## src/rtl/cordic_quad_post_q.sv

```systemverilog
// cordic_quad_post_q: CORDIC quadrant post-correction with tag FIFO and registered output stream.
// Optional build macro CORDIC_QPOST_SAT_EN: saturating negation and sat_hit reporting.
`default_nettype none

module cordic_quad_post_q #(
    parameter int W      = 24,
    parameter int QDEPTH = 16,
    parameter int AW     = $clog2(QDEPTH)
) (
    input  logic          clk,
    input  logic          aresetn,
    input  logic          clr,
    input  logic          q_valid,
    output logic          q_ready,
    input  logic [1:0]    q_in,
    input  logic          res_valid,
    output logic          res_ready,
    input  logic [W-1:0]  cos_pre,
    input  logic [W-1:0]  sin_pre,
    output logic          o_valid,
    input  logic          o_ready,
    output logic [W-1:0]  cos,
    output logic [W-1:0]  sin,
    output logic [AW:0]   q_level,
    output logic          err_underflow,
    output logic          sat_hit
);

    localparam logic [AW:0] FULL_LEVEL = (AW+1)'(QDEPTH);

    logic [1:0]    mem_q [QDEPTH];
    logic [AW-1:0] wr_ptr_q, wr_ptr_d;
    logic [AW-1:0] rd_ptr_q, rd_ptr_d;
    logic [AW:0]   level_q, level_d;
    logic          o_valid_q;
    logic [W-1:0]  cos_q, sin_q;
    logic          err_q;

    logic          empty;
    logic          push;
    logic          accept;
    logic          pop;
    logic [1:0]    tag;
    logic [W-1:0]  neg_c, neg_s;
    logic [W-1:0]  cos_d, sin_d;

    assign empty     = (level_q == '0);
    assign q_ready   = (level_q != FULL_LEVEL);
    assign res_ready = !o_valid_q || o_ready;

    // clr wins over both FIFO ports; an accept on an empty FIFO never moves the pointers
    assign push   = q_valid && q_ready && !clr;
    assign accept = res_valid && res_ready && !clr;
    assign pop    = accept && !empty;

    always_comb begin
        wr_ptr_d = wr_ptr_q;
        rd_ptr_d = rd_ptr_q;
        level_d  = level_q;
        if (clr) begin
            wr_ptr_d = '0;
            rd_ptr_d = '0;
            level_d  = '0;
        end else begin
            if (push) wr_ptr_d = wr_ptr_q + 1'b1;
            if (pop)  rd_ptr_d = rd_ptr_q + 1'b1;
            level_d = level_q + {{AW{1'b0}}, push} - {{AW{1'b0}}, pop};
        end
    end

    always_ff @(posedge clk) begin
        if (push) mem_q[wr_ptr_q] <= q_in;
    end

    always_ff @(posedge clk or negedge aresetn) begin
        if (!aresetn) begin
            wr_ptr_q <= '0;
            rd_ptr_q <= '0;
            level_q  <= '0;
        end else begin
            wr_ptr_q <= wr_ptr_d;
            rd_ptr_q <= rd_ptr_d;
            level_q  <= level_d;
        end
    end

    assign tag = empty ? 2'b00 : mem_q[rd_ptr_q];

`ifdef CORDIC_QPOST_SAT_EN
    localparam logic [W-1:0] MIN_VAL = {1'b1, {(W-1){1'b0}}};
    localparam logic [W-1:0] MAX_VAL = {1'b0, {(W-1){1'b1}}};

    logic c_min, s_min;
    logic sat_d, sat_q;

    assign c_min = (cos_pre == MIN_VAL);
    assign s_min = (sin_pre == MIN_VAL);
    assign neg_c = c_min ? MAX_VAL : -cos_pre;
    assign neg_s = s_min ? MAX_VAL : -sin_pre;

    always_comb begin
        case (tag)
            2'b01:   sat_d = s_min;
            2'b10:   sat_d = c_min || s_min;
            2'b11:   sat_d = c_min;
            default: sat_d = 1'b0;
        endcase
    end

    always_ff @(posedge clk or negedge aresetn) begin
        if (!aresetn)     sat_q <= 1'b0;
        else if (clr)     sat_q <= 1'b0;
        else if (accept)  sat_q <= sat_d;
        else if (o_ready) sat_q <= 1'b0;
    end

    assign sat_hit = sat_q;
`else
    assign neg_c   = -cos_pre;
    assign neg_s   = -sin_pre;
    assign sat_hit = 1'b0;
`endif

    always_comb begin
        case (tag)
            2'b01:   begin cos_d = neg_s;   sin_d = cos_pre; end
            2'b10:   begin cos_d = neg_c;   sin_d = neg_s;   end
            2'b11:   begin cos_d = sin_pre; sin_d = neg_c;   end
            default: begin cos_d = cos_pre; sin_d = sin_pre; end
        endcase
    end

    // Data only loads on accept, so it holds while the consumer stalls
    always_ff @(posedge clk or negedge aresetn) begin
        if (!aresetn) begin
            o_valid_q <= 1'b0;
            cos_q     <= '0;
            sin_q     <= '0;
        end else if (clr) begin
            o_valid_q <= 1'b0;
        end else if (accept) begin
            o_valid_q <= 1'b1;
            cos_q     <= cos_d;
            sin_q     <= sin_d;
        end else if (o_ready) begin
            o_valid_q <= 1'b0;
        end
    end

    always_ff @(posedge clk or negedge aresetn) begin
        if (!aresetn)                err_q <= 1'b0;
        else if (clr)                err_q <= 1'b0;
        else if (accept && empty)    err_q <= 1'b1;
    end

    assign o_valid       = o_valid_q;
    assign cos           = cos_q;
    assign sin           = sin_q;
    assign q_level       = level_q;
    assign err_underflow = err_q;

endmodule

`default_nettype wire

```

## config.mk

```make
export PLATFORM = ihp-sg13g2
export DESIGN_NAME = cordic_quad_post_q
export DESIGN_NICKNAME = d
export VERILOG_FILES = /design/src/rtl/cordic_quad_post_q.sv
export SDC_FILE = /design/constraint.sdc
export NUM_CORES = 1
export LEC_CHECK = 0
export BUFFER_PORTS_ARGS = -buffer_cell sg13g2_buf_2
export CORE_MARGIN = 20
export CORE_UTILIZATION = 30
export CTS_BUF_LIST = sg13g2_buf_8
export DETAILED_ROUTE_END_ITERATION = 6
export PLACE_DENSITY_LB_ADDON = 0.25
export SYNTH_ARGS = -nofsm -noshare
export SYNTH_HDL_FRONTEND = slang
export SYNTH_SLANG_ARGS = --single-unit
```

## constraint.sdc

```tcl
create_clock -name clk -period 2.18 [get_ports clk]
set_input_delay 0.654 -clock clk [delete_from_list [all_inputs] [get_ports clk]]
set_output_delay 0.654 -clock clk [all_outputs]
set_load 0.01 [all_outputs]
```

==> reports/metrics.csv, run 1 <==
stage,metric,value,unit
critical_path,CP required,2.29,ns
placed_design,routability cong.,0.483,
sta,Setup Skew,0.00631,ns
placed_design,Port Buf Inserts,112,
cts,CTS tree,done,
logic_synthesis,Main synth FF type,dfrbpq_1,
critical_path,crit path kind,flop to flop,
floorplanning,Starting Density,30.6,%
route,initial DRC count,244,
cts,clock sinks,95,
sta,fmax,503,MHz
route,Via Count,5858,
floorplanning,core area,37700,sq um
sta,Fin. Hold Viols,0,
critical_path,Setup crit start kind,flop,
cts,Clock Latency Late Sink,0.24,ns
grt,first-pass GRT wire length,43.3,mm
flow_run,number of max-cap violations,0,
logic_synthesis,Yosys top cell area share,40.4,%
sta,# setup viols final,0,
cts,# Post-CTS Setup Buffers,0,
cts,post-cts repair resize count,0,
floorplanning,num ports,114,
logic_synthesis,Synth Cell Area,11500,sq um
route,Routed WL,29.5,mm
floorplanning,die area,55600,sq um
route,Via density,6.33,
placed_design,Post-DP HPWL,23.8,mm
cts,hold buffer count at CTS,0,
critical_path,peak fanout along the critical path,7,
logic_synthesis,sequential share of the synthesized area,40.4,%
sta,RSZ-0062 raised after global routing,false,
critical_path,CP Buf/Inv Count,2,
finish,diodes inserted,0,
floorplanning,Core Rows,51,
run_status,failing checks,fanout limit,
cts,H-tree depth,4,
finish,final cell count without fillers,925,
sta,fin crit period,1.99,ns
route,Routed Antenna Nets,0,
cts,root buffer cell,buf_8,
logic_synthesis,Yosys reg bits,95,
logic_synthesis,top post-synthesis cells by count,"dfrbpq_1, nor2_1, a22oi_1",
logic_synthesis,post-synth top area cell,dfrbpq_1,
route,drt first pass iters,5,
logic_synthesis,syn_area_per_cell,15.7,sq um
sta,Slew HR,84.5,%
placed_design,Area after DPL,12900,sq um
floorplanning,Die W,236,um
critical_path,"Largest stage delay, worst path",0.35,ns
cts,"Reg clk slew, reported paths",0.04,ns
finish,cell area after layout,13300,sq um
critical_path,slowest CP cell,dfrbpq_1,
finish,final core occ,35.4,%
critical_path,Levels on crit path,8,
grt,GRT Util Overall,6.95,%
route,number of remaining DRC errors,0,
route,DR WL/cell,31.9,um
pwr,Leak Pwr,1570,nW
finish,share of layout cells above drive strength 1,15.7,%
run_status,result of the run,finished with violations,
sta,Final Max Slew Viols,0,
pwr,maximum VDD drop,12.5,mV
sta,final period utilization,91.1,%
critical_path,WP data arrival,2.10,ns
grt,initial antenna violation count,0,
critical_path,"setup slack, reg-to-reg",0.19,ns
logic_synthesis,Area contributors post-synth,"dfrbpq_1, mux2_1, a22oi_1",
cts,Num CTS Buffers,17,
min_path,hold depth,2,
logic_synthesis,"Distinct cells, synth",34,
floorplanning,chip height,236,um
logic_synthesis,"count leader, synth",dfrbpq_1,
logic_synthesis,YS warnings,1,
pwr,pwr dens,469,nW/um^2
min_path,HP Class,flop to flop,
sta,Fin Setup TNS,0,ns
grt,vias in the first global route,6075,
critical_path,R2R cell count,8,
sta,max-fanout violation count,1,
grt,largest net degree at the start of global routing,17,
critical_path,CP Capture Type,flop,
finish,fin nets,982,
cts,clk buf depth,2,
critical_path,worst-path cell chain,"mux4_1, mux4_1, buf_1, nand2_1, nor2_1, buf_1, a22oi_1, a22oi_1",
critical_path,family with the most delay on the worst path,multiplexers,
grt,grt total ovfl,0,
logic_synthesis,Post-Syn Instances,733,
sta,Worst Tran Pin Value,0.389,ns
floorplanning,n_taps,0,
finish,Layout area overhead,15.9,%
placed_design,placed instance count,907,
==> worst paths after layout <==
kind,to,from
setup reg to reg,sin[16],rd_ptr_q[0]
setup / recovery,sin[16],rd_ptr_q[0]
hold / removal,sin[9],sin[9]
min in group asynchronous,o_valid,aresetn
max in group asynchronous,cos[5],aresetn
hold reg to reg,sin[9],sin[9]
==> registers in the layout, indices dropped and copies added (netlist names) <==
name           count
cos               24
err_underflow      1
mem_q             32
o_valid            1
q_level            5
rd_ptr_q           4
sin               24
wr_ptr_q           4
==> tightest hold or removal path: cells and delay by family (launching register included) <==
family	cells	cell delay [ns]
flops	1	0.18
compound gates	1	0.04
simple gates	1	0.03
==> cells by family (layout without fill, tap and decap cells) <==
kind of cell              Yosys count  after routing  synth area share [%]
other                               2             33                 0.126
buffers and inverters             117            278                  7.68
DFF                                95             95                  40.4
AOI/OAI and AO/OA                 182            182                  16.6
and+or+nand+nor                   221            221                  17.1
xor gates and xnor gates           62             62                  7.82
muxes                              54             54                  10.2
==> per-stage QoR <==
step	hold slack [ns]	setup WS [ns]	power, mW
after floorplan	0.288	0.181	4.39
after global placement	0.277	0.0590	5.27
after detailed placement	0.279	0.0438	5.28
after CTS	0.289	0.190	6.32
after global routing	0.305	0.0147	6.61
final	0.282	0.193	6.26
==> area by class of cell <==
| cell class | instances | area (sq um) |
|---|---|---|
| Fill cell | 2504 | 24300 |
| Multi-Input combinational cell | 519 | 5960 |
| Sequential cell | 95 | 4650 |
| Timing Repair Buffer | 214 | 1830 |
| Clock buffer | 17 | 401 |
| Inverter | 46 | 250 |
| Tie cell | 33 | 240 |
| Clock inverter | 1 | 5.44 |
==> placed cells by master (no fill, tap or decap), drive strengths merged <==
| cell | n |
|---|---|
| buf | 231 |
| dfrbpq | 95 |
| nor2 | 66 |
| a22oi | 58 |
| a21oi | 52 |
| inv | 47 |
| nand2 | 44 |
| mux2 | 44 |
| o21ai | 41 |
| xnor2 | 38 |
| tiehi | 32 |
| xor2 | 24 |
| nor3 | 23 |
| a221oi | 22 |
| nor4 | 15 |
| and2 | 14 |
| nor2b | 13 |
| mux4 | 10 |
| nand2b | 9 |
| nand3 | 9 |
| a21o | 9 |
| and3 | 7 |
| or2 | 6 |
| nand3b | 4 |
| or3 | 3 |
| or4 | 3 |
| nand4 | 3 |
| and4 | 2 |
| tielo | 1 |
==> metal layers <==
metal	wire (um)	GRT usage (%)	vias to the layer above
Metal5	27	0	-
Metal2	15100	16.6	2717
Metal1	-	-	3008
Metal3	13500	11.5	129
Metal4	921	0.292	4
==> power by group <==
group / internal, mW / switching, mW
Sequential: 2.87 / 0.166
Combinational: 0.948 / 1.25
Clock: 0.570 / 0.453
Total: 4.39 / 1.87
No activity file was read; power rests on OpenSTA's default activity.
==> run 2, diff against run 1 <==
==> constraint.sdc (replaced) <==
create_clock -name clk -period 1.9 [get_ports clk]
set_input_delay 0.57 -clock clk [delete_from_list [all_inputs] [get_ports clk]]
set_output_delay 0.57 -clock clk [all_outputs]
set_load 0.01 [all_outputs]
==> run 2 against run 1 <==
The run still ends with fanout limit unresolved. Final cell count up 7.0%. Final area up 4.3%. Count of clock-buffer cells in the layout unchanged. Largest power group unchanged. Flip-flop and latch count unchanged. Via count up 3.4%. Critical endpoint is now sin[6]. Highest routed layer unchanged. Clock power up 15%. Utilization up 1.5 points. Combinational power up 19%. Hold slack better by 0.0016 ns. Non-clock buffer count up 65. First-iteration DRC count up 29%. Power up 16%.
==> reports/metrics.csv, run 2 (synthesis results as in run 1) <==
stage,metric,value,unit
run_status,result of the run,finished with violations,
run_status,failing checks,fanout limit,
critical_path,WP data arrival,1.85,ns
floorplanning,num ports,114,
placed_design,Area after DPL,13500,sq um
floorplanning,chip height,236,um
sta,Hold WS,0.283,ns
pwr,pwr dens,522,nW/um^2
cts,clock sinks,95,
grt,initial antenna violation count,0,
placed_design,routability cong.,0.481,
route,number of remaining DRC errors,0,
sta,fmax,572,MHz
critical_path,crit path launch,rd_ptr_q[0],
sta,max-fanout violation count,1,
route,drt first pass iters,4,
sta,RSZ-0062 raised after global routing,false,
grt,first-pass GRT wire length,44.4,mm
finish,cell area after layout,13900,sq um
placed_design,Port Buf Inserts,112,
finish,share of layout cells above drive strength 1,17.4,%
sta,Fin. Hold Viols,0,
sta,Worst Tran Pin Value,0.280,ns
grt,vias in the first global route,6312,
min_path,Hold EP,cos[19],
floorplanning,die area,55600,sq um
sta,Setup Skew,0.0116,ns
finish,most frequent cells in the layout,"buf_2, buf_1, dfrbpq_1",
finish,fin nets,1047,
pwr,maximum VDD drop,7.47,mV
finish,max reg flops,32,
sta,final period utilization,92.1,%
route,Routed Antenna Nets,0,
pwr,Leak Pwr,1530,nW
sta,# setup viols final,0,
route,Via density,6.12,
floorplanning,core area,37700,sq um
floorplanning,Die W,236,um
sta,fin crit period,1.75,ns
floorplanning,Starting Density,30.6,%
sta,Fin Setup TNS,0,ns
cts,root buffer cell,buf_8,
cts,Clock Latency Late Sink,0.24,ns
cts,"Reg clk slew, reported paths",0.03,ns
cts,H-tree depth,4,
finish,diodes inserted,0,
critical_path,R2R cell count,10,
cts,Num CTS Buffers,17,
min_path,hold depth,2,
critical_path,reg2reg end,sin[6],
route,initial DRC count,315,
critical_path,peak fanout along the critical path,7,
route,DR WL/cell,30.2,um
grt,largest net degree at the start of global routing,17,
min_path,HP Class,flop to flop,
placed_design,Post-DP HPWL,24.5,mm
critical_path,Setup crit start kind,flop,
critical_path,CP required,2.00,ns
route,Routed WL,29.9,mm
critical_path,crit path kind,flop to flop,
cts,CTS tree,done,
finish,final core occ,36.9,%
flow_run,number of max-cap violations,0,
pwr,Pwr Total,7.26,mW
finish,Biggest register,mem_q,
grt,GRT Util Overall,7.08,%
critical_path,Reg-to-Reg Start,rd_ptr_q[0],
floorplanning,n_taps,0,
sta,Final Max Slew Viols,0,
cts,clk buf depth,2,
sta,Slew HR,88.8,%
route,Via Count,6055,
floorplanning,Core Rows,51,
critical_path,"setup slack, reg-to-reg",0.15,ns
finish,fill count,2518,
critical_path,CP Capture Type,flop,
finish,"most common cell after layout, fill and taps aside",buf_2,
min_path,hold wc startpoint,cos[19],
grt,grt total ovfl,0,
cts,# Post-CTS Setup Buffers,0,
finish,Layout area overhead,20.9,%
## run 2: cell types whose count changed in the layout (fill, tap and decap cells not counted)
cell	previous run	this run
buf_1	92	132
buf_2	118	136
buf_4	0	6
and2_1	14	13
and2_2	0	1
buf_8	21	22
nand2_1	44	43
nand2_2	0	1
## run 2: metal layers
metal	GRT usage [%]	share of wire, %	routed length, um
Metal2	17.2	52	15500
Metal3	11.6	45	13400
Metal4	0.134	3.0	886
Metal5	0	0.030	9
## run 2: stage by stage
| stage | cells | setup WS, ns |
|---|---|---|
| 6_report | 990 | 0.151 |
| 5_1_grt | 990 | 0.000784 |
| 4_1_cts | 990 | 0.0815 |
| 3_5_place_dp | 972 | -0.0375 |
| 3_3_place_gp | 972 | -0.105 |
| 2_1_floorplan | 764 | -0.00226 |
## run 2: final cells by class
type	instances	area [sq um]	share of cell area (%)
Clock buffer	17	401	2.88
Clock inverter	1	5.44	0.0391
Inverter	46	250	1.80
Multi-Input combinational cell	519	5960	42.9
Sequential cell	95	4650	33.5
Tie cell	33	240	1.72
Timing Repair Buffer	279	2400	17.2
## run 2: report_power, final
part / internal (mW) / switching, mW
logic: 1.15 / 1.46
clock network: 0.654 / 0.519
registers: 3.29 / 0.182
total: 5.09 / 2.16
## run 2: worst max-delay path by stage
stage,endpoint,slack [ns],cells past startpoint
after floorplan,cos[23],-0.002,10
after global placement,sin[18],-0.11,11
after detailed placement,sin[18],-0.04,11
after CTS,sin[20],0.08,8
after global routing,cos[8],0.0008,10
final,sin[6],0.15,10
## run 2: worst max-delay path: stages (launching register included)
cell and delay, ns:
dfrbpq_1 0.19, buf_8 0.10, mux4_1 0.24, mux4_1 0.27, buf_1 0.14, nor2_1 0.09
buf_1 0.14, buf_2 0.16, a21o_1 0.12, a22oi_1 0.08, a22oi_1 0.09
## run 2: timing repair
| item | in CTS | in global routing |
|---|---|---|
| resized for setup | 0 | 2 |
| hold buffers | 0 | 0 |
| endpoints found under the setup margin | 0 | 9 |
==> run 3, diff against run 2 <==
--- a/config.mk
+++ b/config.mk
@@ -6,6 +6,9 @@
 export NUM_CORES = 1
 export LEC_CHECK = 0
 export BUFFER_PORTS_ARGS = -buffer_cell sg13g2_buf_2
+export CELL_PAD_IN_SITES_DETAIL_PLACEMENT = 1
+export CELL_PAD_IN_SITES_GLOBAL_PLACEMENT = 1
+export CORE_ASPECT_RATIO = 0.7
 export CORE_MARGIN = 20
 export CORE_UTILIZATION = 30
 export CTS_BUF_LIST = sg13g2_buf_8
==> run 3 against run 2 <==
The run still ends with fanout limit unresolved. Power is 2.0% higher. Combinational power rose by 4%. Hold slack better by 0.0036 ns. Non-clock buffer count fell by 10. Final area about the same. Utilization rose by 0.57 points. Highest routed layer is now Metal4. Via count decreased by 0.74%. Die area increased by 0.45%.
==> reports/metrics.csv, run 3 (synthesis results as in run 1) <==
stage,metric,value,unit
run_status,failing checks,fanout limit,
sta,Setup WS post-layout,0.129,ns
finish,Reg area,4660,sq um
critical_path,"setup slack, reg-to-reg",0.13,ns
sta,Fin Setup TNS,0,ns
cts,# Post-CTS Setup Buffers,0,
critical_path,most common cell type on the critical path,mux4_1,
placed_design,routability cong.,0.535,
floorplanning,Core Rows,42,
grt,largest net degree at the start of global routing,17,
critical_path,CP Buf/Inv Count,2,
finish,"most common cell after layout, fill and taps aside",buf_2,
sta,# setup viols final,0,
finish,max reg flops,32,
grt,vias in the first global route,6707,
sta,Worst Tran Pin Value,0.370,ns
cts,Num CTS Buffers,17,
placed_design,Post-DP HPWL,26.1,mm
sta,fin crit period,1.77,ns
grt,first-pass GRT wire length,48.0,mm
finish,share of layout cells above drive strength 1,18.7,%
pwr,pwr dens,532,nW/um^2
flow_run,number of max-cap violations,0,
cts,hold buffer count at CTS,0,
critical_path,WP data arrival,1.88,ns
cts,clock sinks,95,
pwr,maximum VDD drop,6.99,mV
critical_path,"Largest stage delay, worst path",0.30,ns
placed_design,dpl ws,-0.0463,ns
finish,most frequent cells in the layout,"buf_2, buf_1, dfrbpq_1",
route,Routed Antenna Nets,0,
placed_design,Area after DPL,13500,sq um
cts,"Reg clk slew, reported paths",0.04,ns
grt,initial antenna violation count,0,
route,DR WL/cell,32.5,um
route,Routed WL,31.8,mm
floorplanning,num ports,114,
cts,root buffer cell,buf_8,
sta,Setup Skew,0.0178,ns
cts,H-tree depth,4,
sta,Final Max Slew Viols,0,
critical_path,family with the most delay on the worst path,multiplexers,
route,initial DRC count,213,
critical_path,slowest CP cell,mux4_1,
finish,multi-input logic area,5960,sq um
floorplanning,core area,37100,sq um
route,number of remaining DRC errors,0,
route,Via Count,6010,
sta,final period utilization,93.2,%
sta,fmax,565,MHz
finish,final cell count without fillers,980,
sta,Fin. Hold Viols,0,
floorplanning,Starting Density,31.0,%
route,drt first pass iters,4,
min_path,HP Class,flop to flop,
finish,fill count,2698,
cts,clk buf depth,2,
critical_path,worst-path cell chain,"mux4_1, mux4_1, nor2_1, buf_2, buf_1, and3_1, o21ai_1, a22oi_1",
grt,GRT Util Overall,7.48,%
floorplanning,n_taps,0,
finish,Biggest register,mem_q,
floorplanning,Die W,274,um
critical_path,CP required,2.01,ns
floorplanning,die area,55900,sq um
placed_design,Port Buf Inserts,112,
sta,Hold WS,0.287,ns
run_status,result of the run,finished with violations,
floorplanning,chip height,204,um
grt,grt total ovfl,0,
cts,CTS tree,done,
finish,diodes inserted,0,
critical_path,Setup crit start kind,flop,
sta,max-fanout violation count,1,
route,Via density,6.13,
critical_path,CP Capture Type,flop,
sta,RSZ-0062 raised after global routing,false,
finish,final core occ,37.5,%
pwr,Pwr Total,7.40,mW
pwr,Leak Pwr,1430,nW
finish,Layout area overhead,20.9,%
cts,Clock Latency Late Sink,0.25,ns
finish,fin nets,1037,
critical_path,crit path kind,flop to flop,
placed_design,placed instance count,962,
critical_path,peak fanout along the critical path,7,
finish,cell area after layout,13900,sq um
sta,Slew HR,85.2,%
run 3: cell types whose count changed in the layout (fill, tap and decap cells not counted), sizes merged:
cell | previous run | this run
buf | 296 | 286
run 3: layout make-up:
cell class / count / area share, %
multi-input cells: 519 / 42.8
repair buffers: 269 / 17.3
inverters: 46 / 1.80
tie cells: 33 / 1.72
clock inverters: 1 / 0.0391
flip-flops and latches: 95 / 33.4
clock buffers: 17 / 2.88
run 3: power breakdown:
| group | switching, mW | internal [mW] |
|---|---|---|
| Clock | 0.552 | 0.655 |
| Sequential | 0.176 | 3.29 |
| Combinational | 1.51 | 1.21 |
run 3: repair_timing:
action / CTS / global route
gates resized for setup: 0 / 1
hold endpoints to repair: 0 / 0
endpoints found under the setup margin: 0 / 2
run 3: path summary, 6_finish.rpt:
path / to / depth (start not counted) / startpoint
hold reg to reg: sin[3] / 2 / sin[3]
min in group asynchronous: cos[6] / 1 / aresetn
hold / removal: sin[3] / 2 / sin[3]
setup reg to reg: cos[17] / 8 / rd_ptr_q[0]
max in group asynchronous: sin[20] / 3 / aresetn
setup / recovery: cos[17] / 8 / rd_ptr_q[0]
run 3: worst min-delay path: cells and delay by family, from the launching register on:
family	cells	cell delay, ns
AOI/OAI and AO/OA	1	0.04
DFF	1	0.18
and+or+nand+nor	1	0.04
run 3: per-layer routing:
metal   routed length (um)  global-route usage [%]  share of wire (%)  vias to the layer above
Metal5                   0                       0                  0                        -
Metal4                 208                       0               0.65                        0
Metal3               16400                    14.1                 51                       54
Metal2               15300                    16.0                 48                     2838
Metal1                   -                       -                  -                     3118
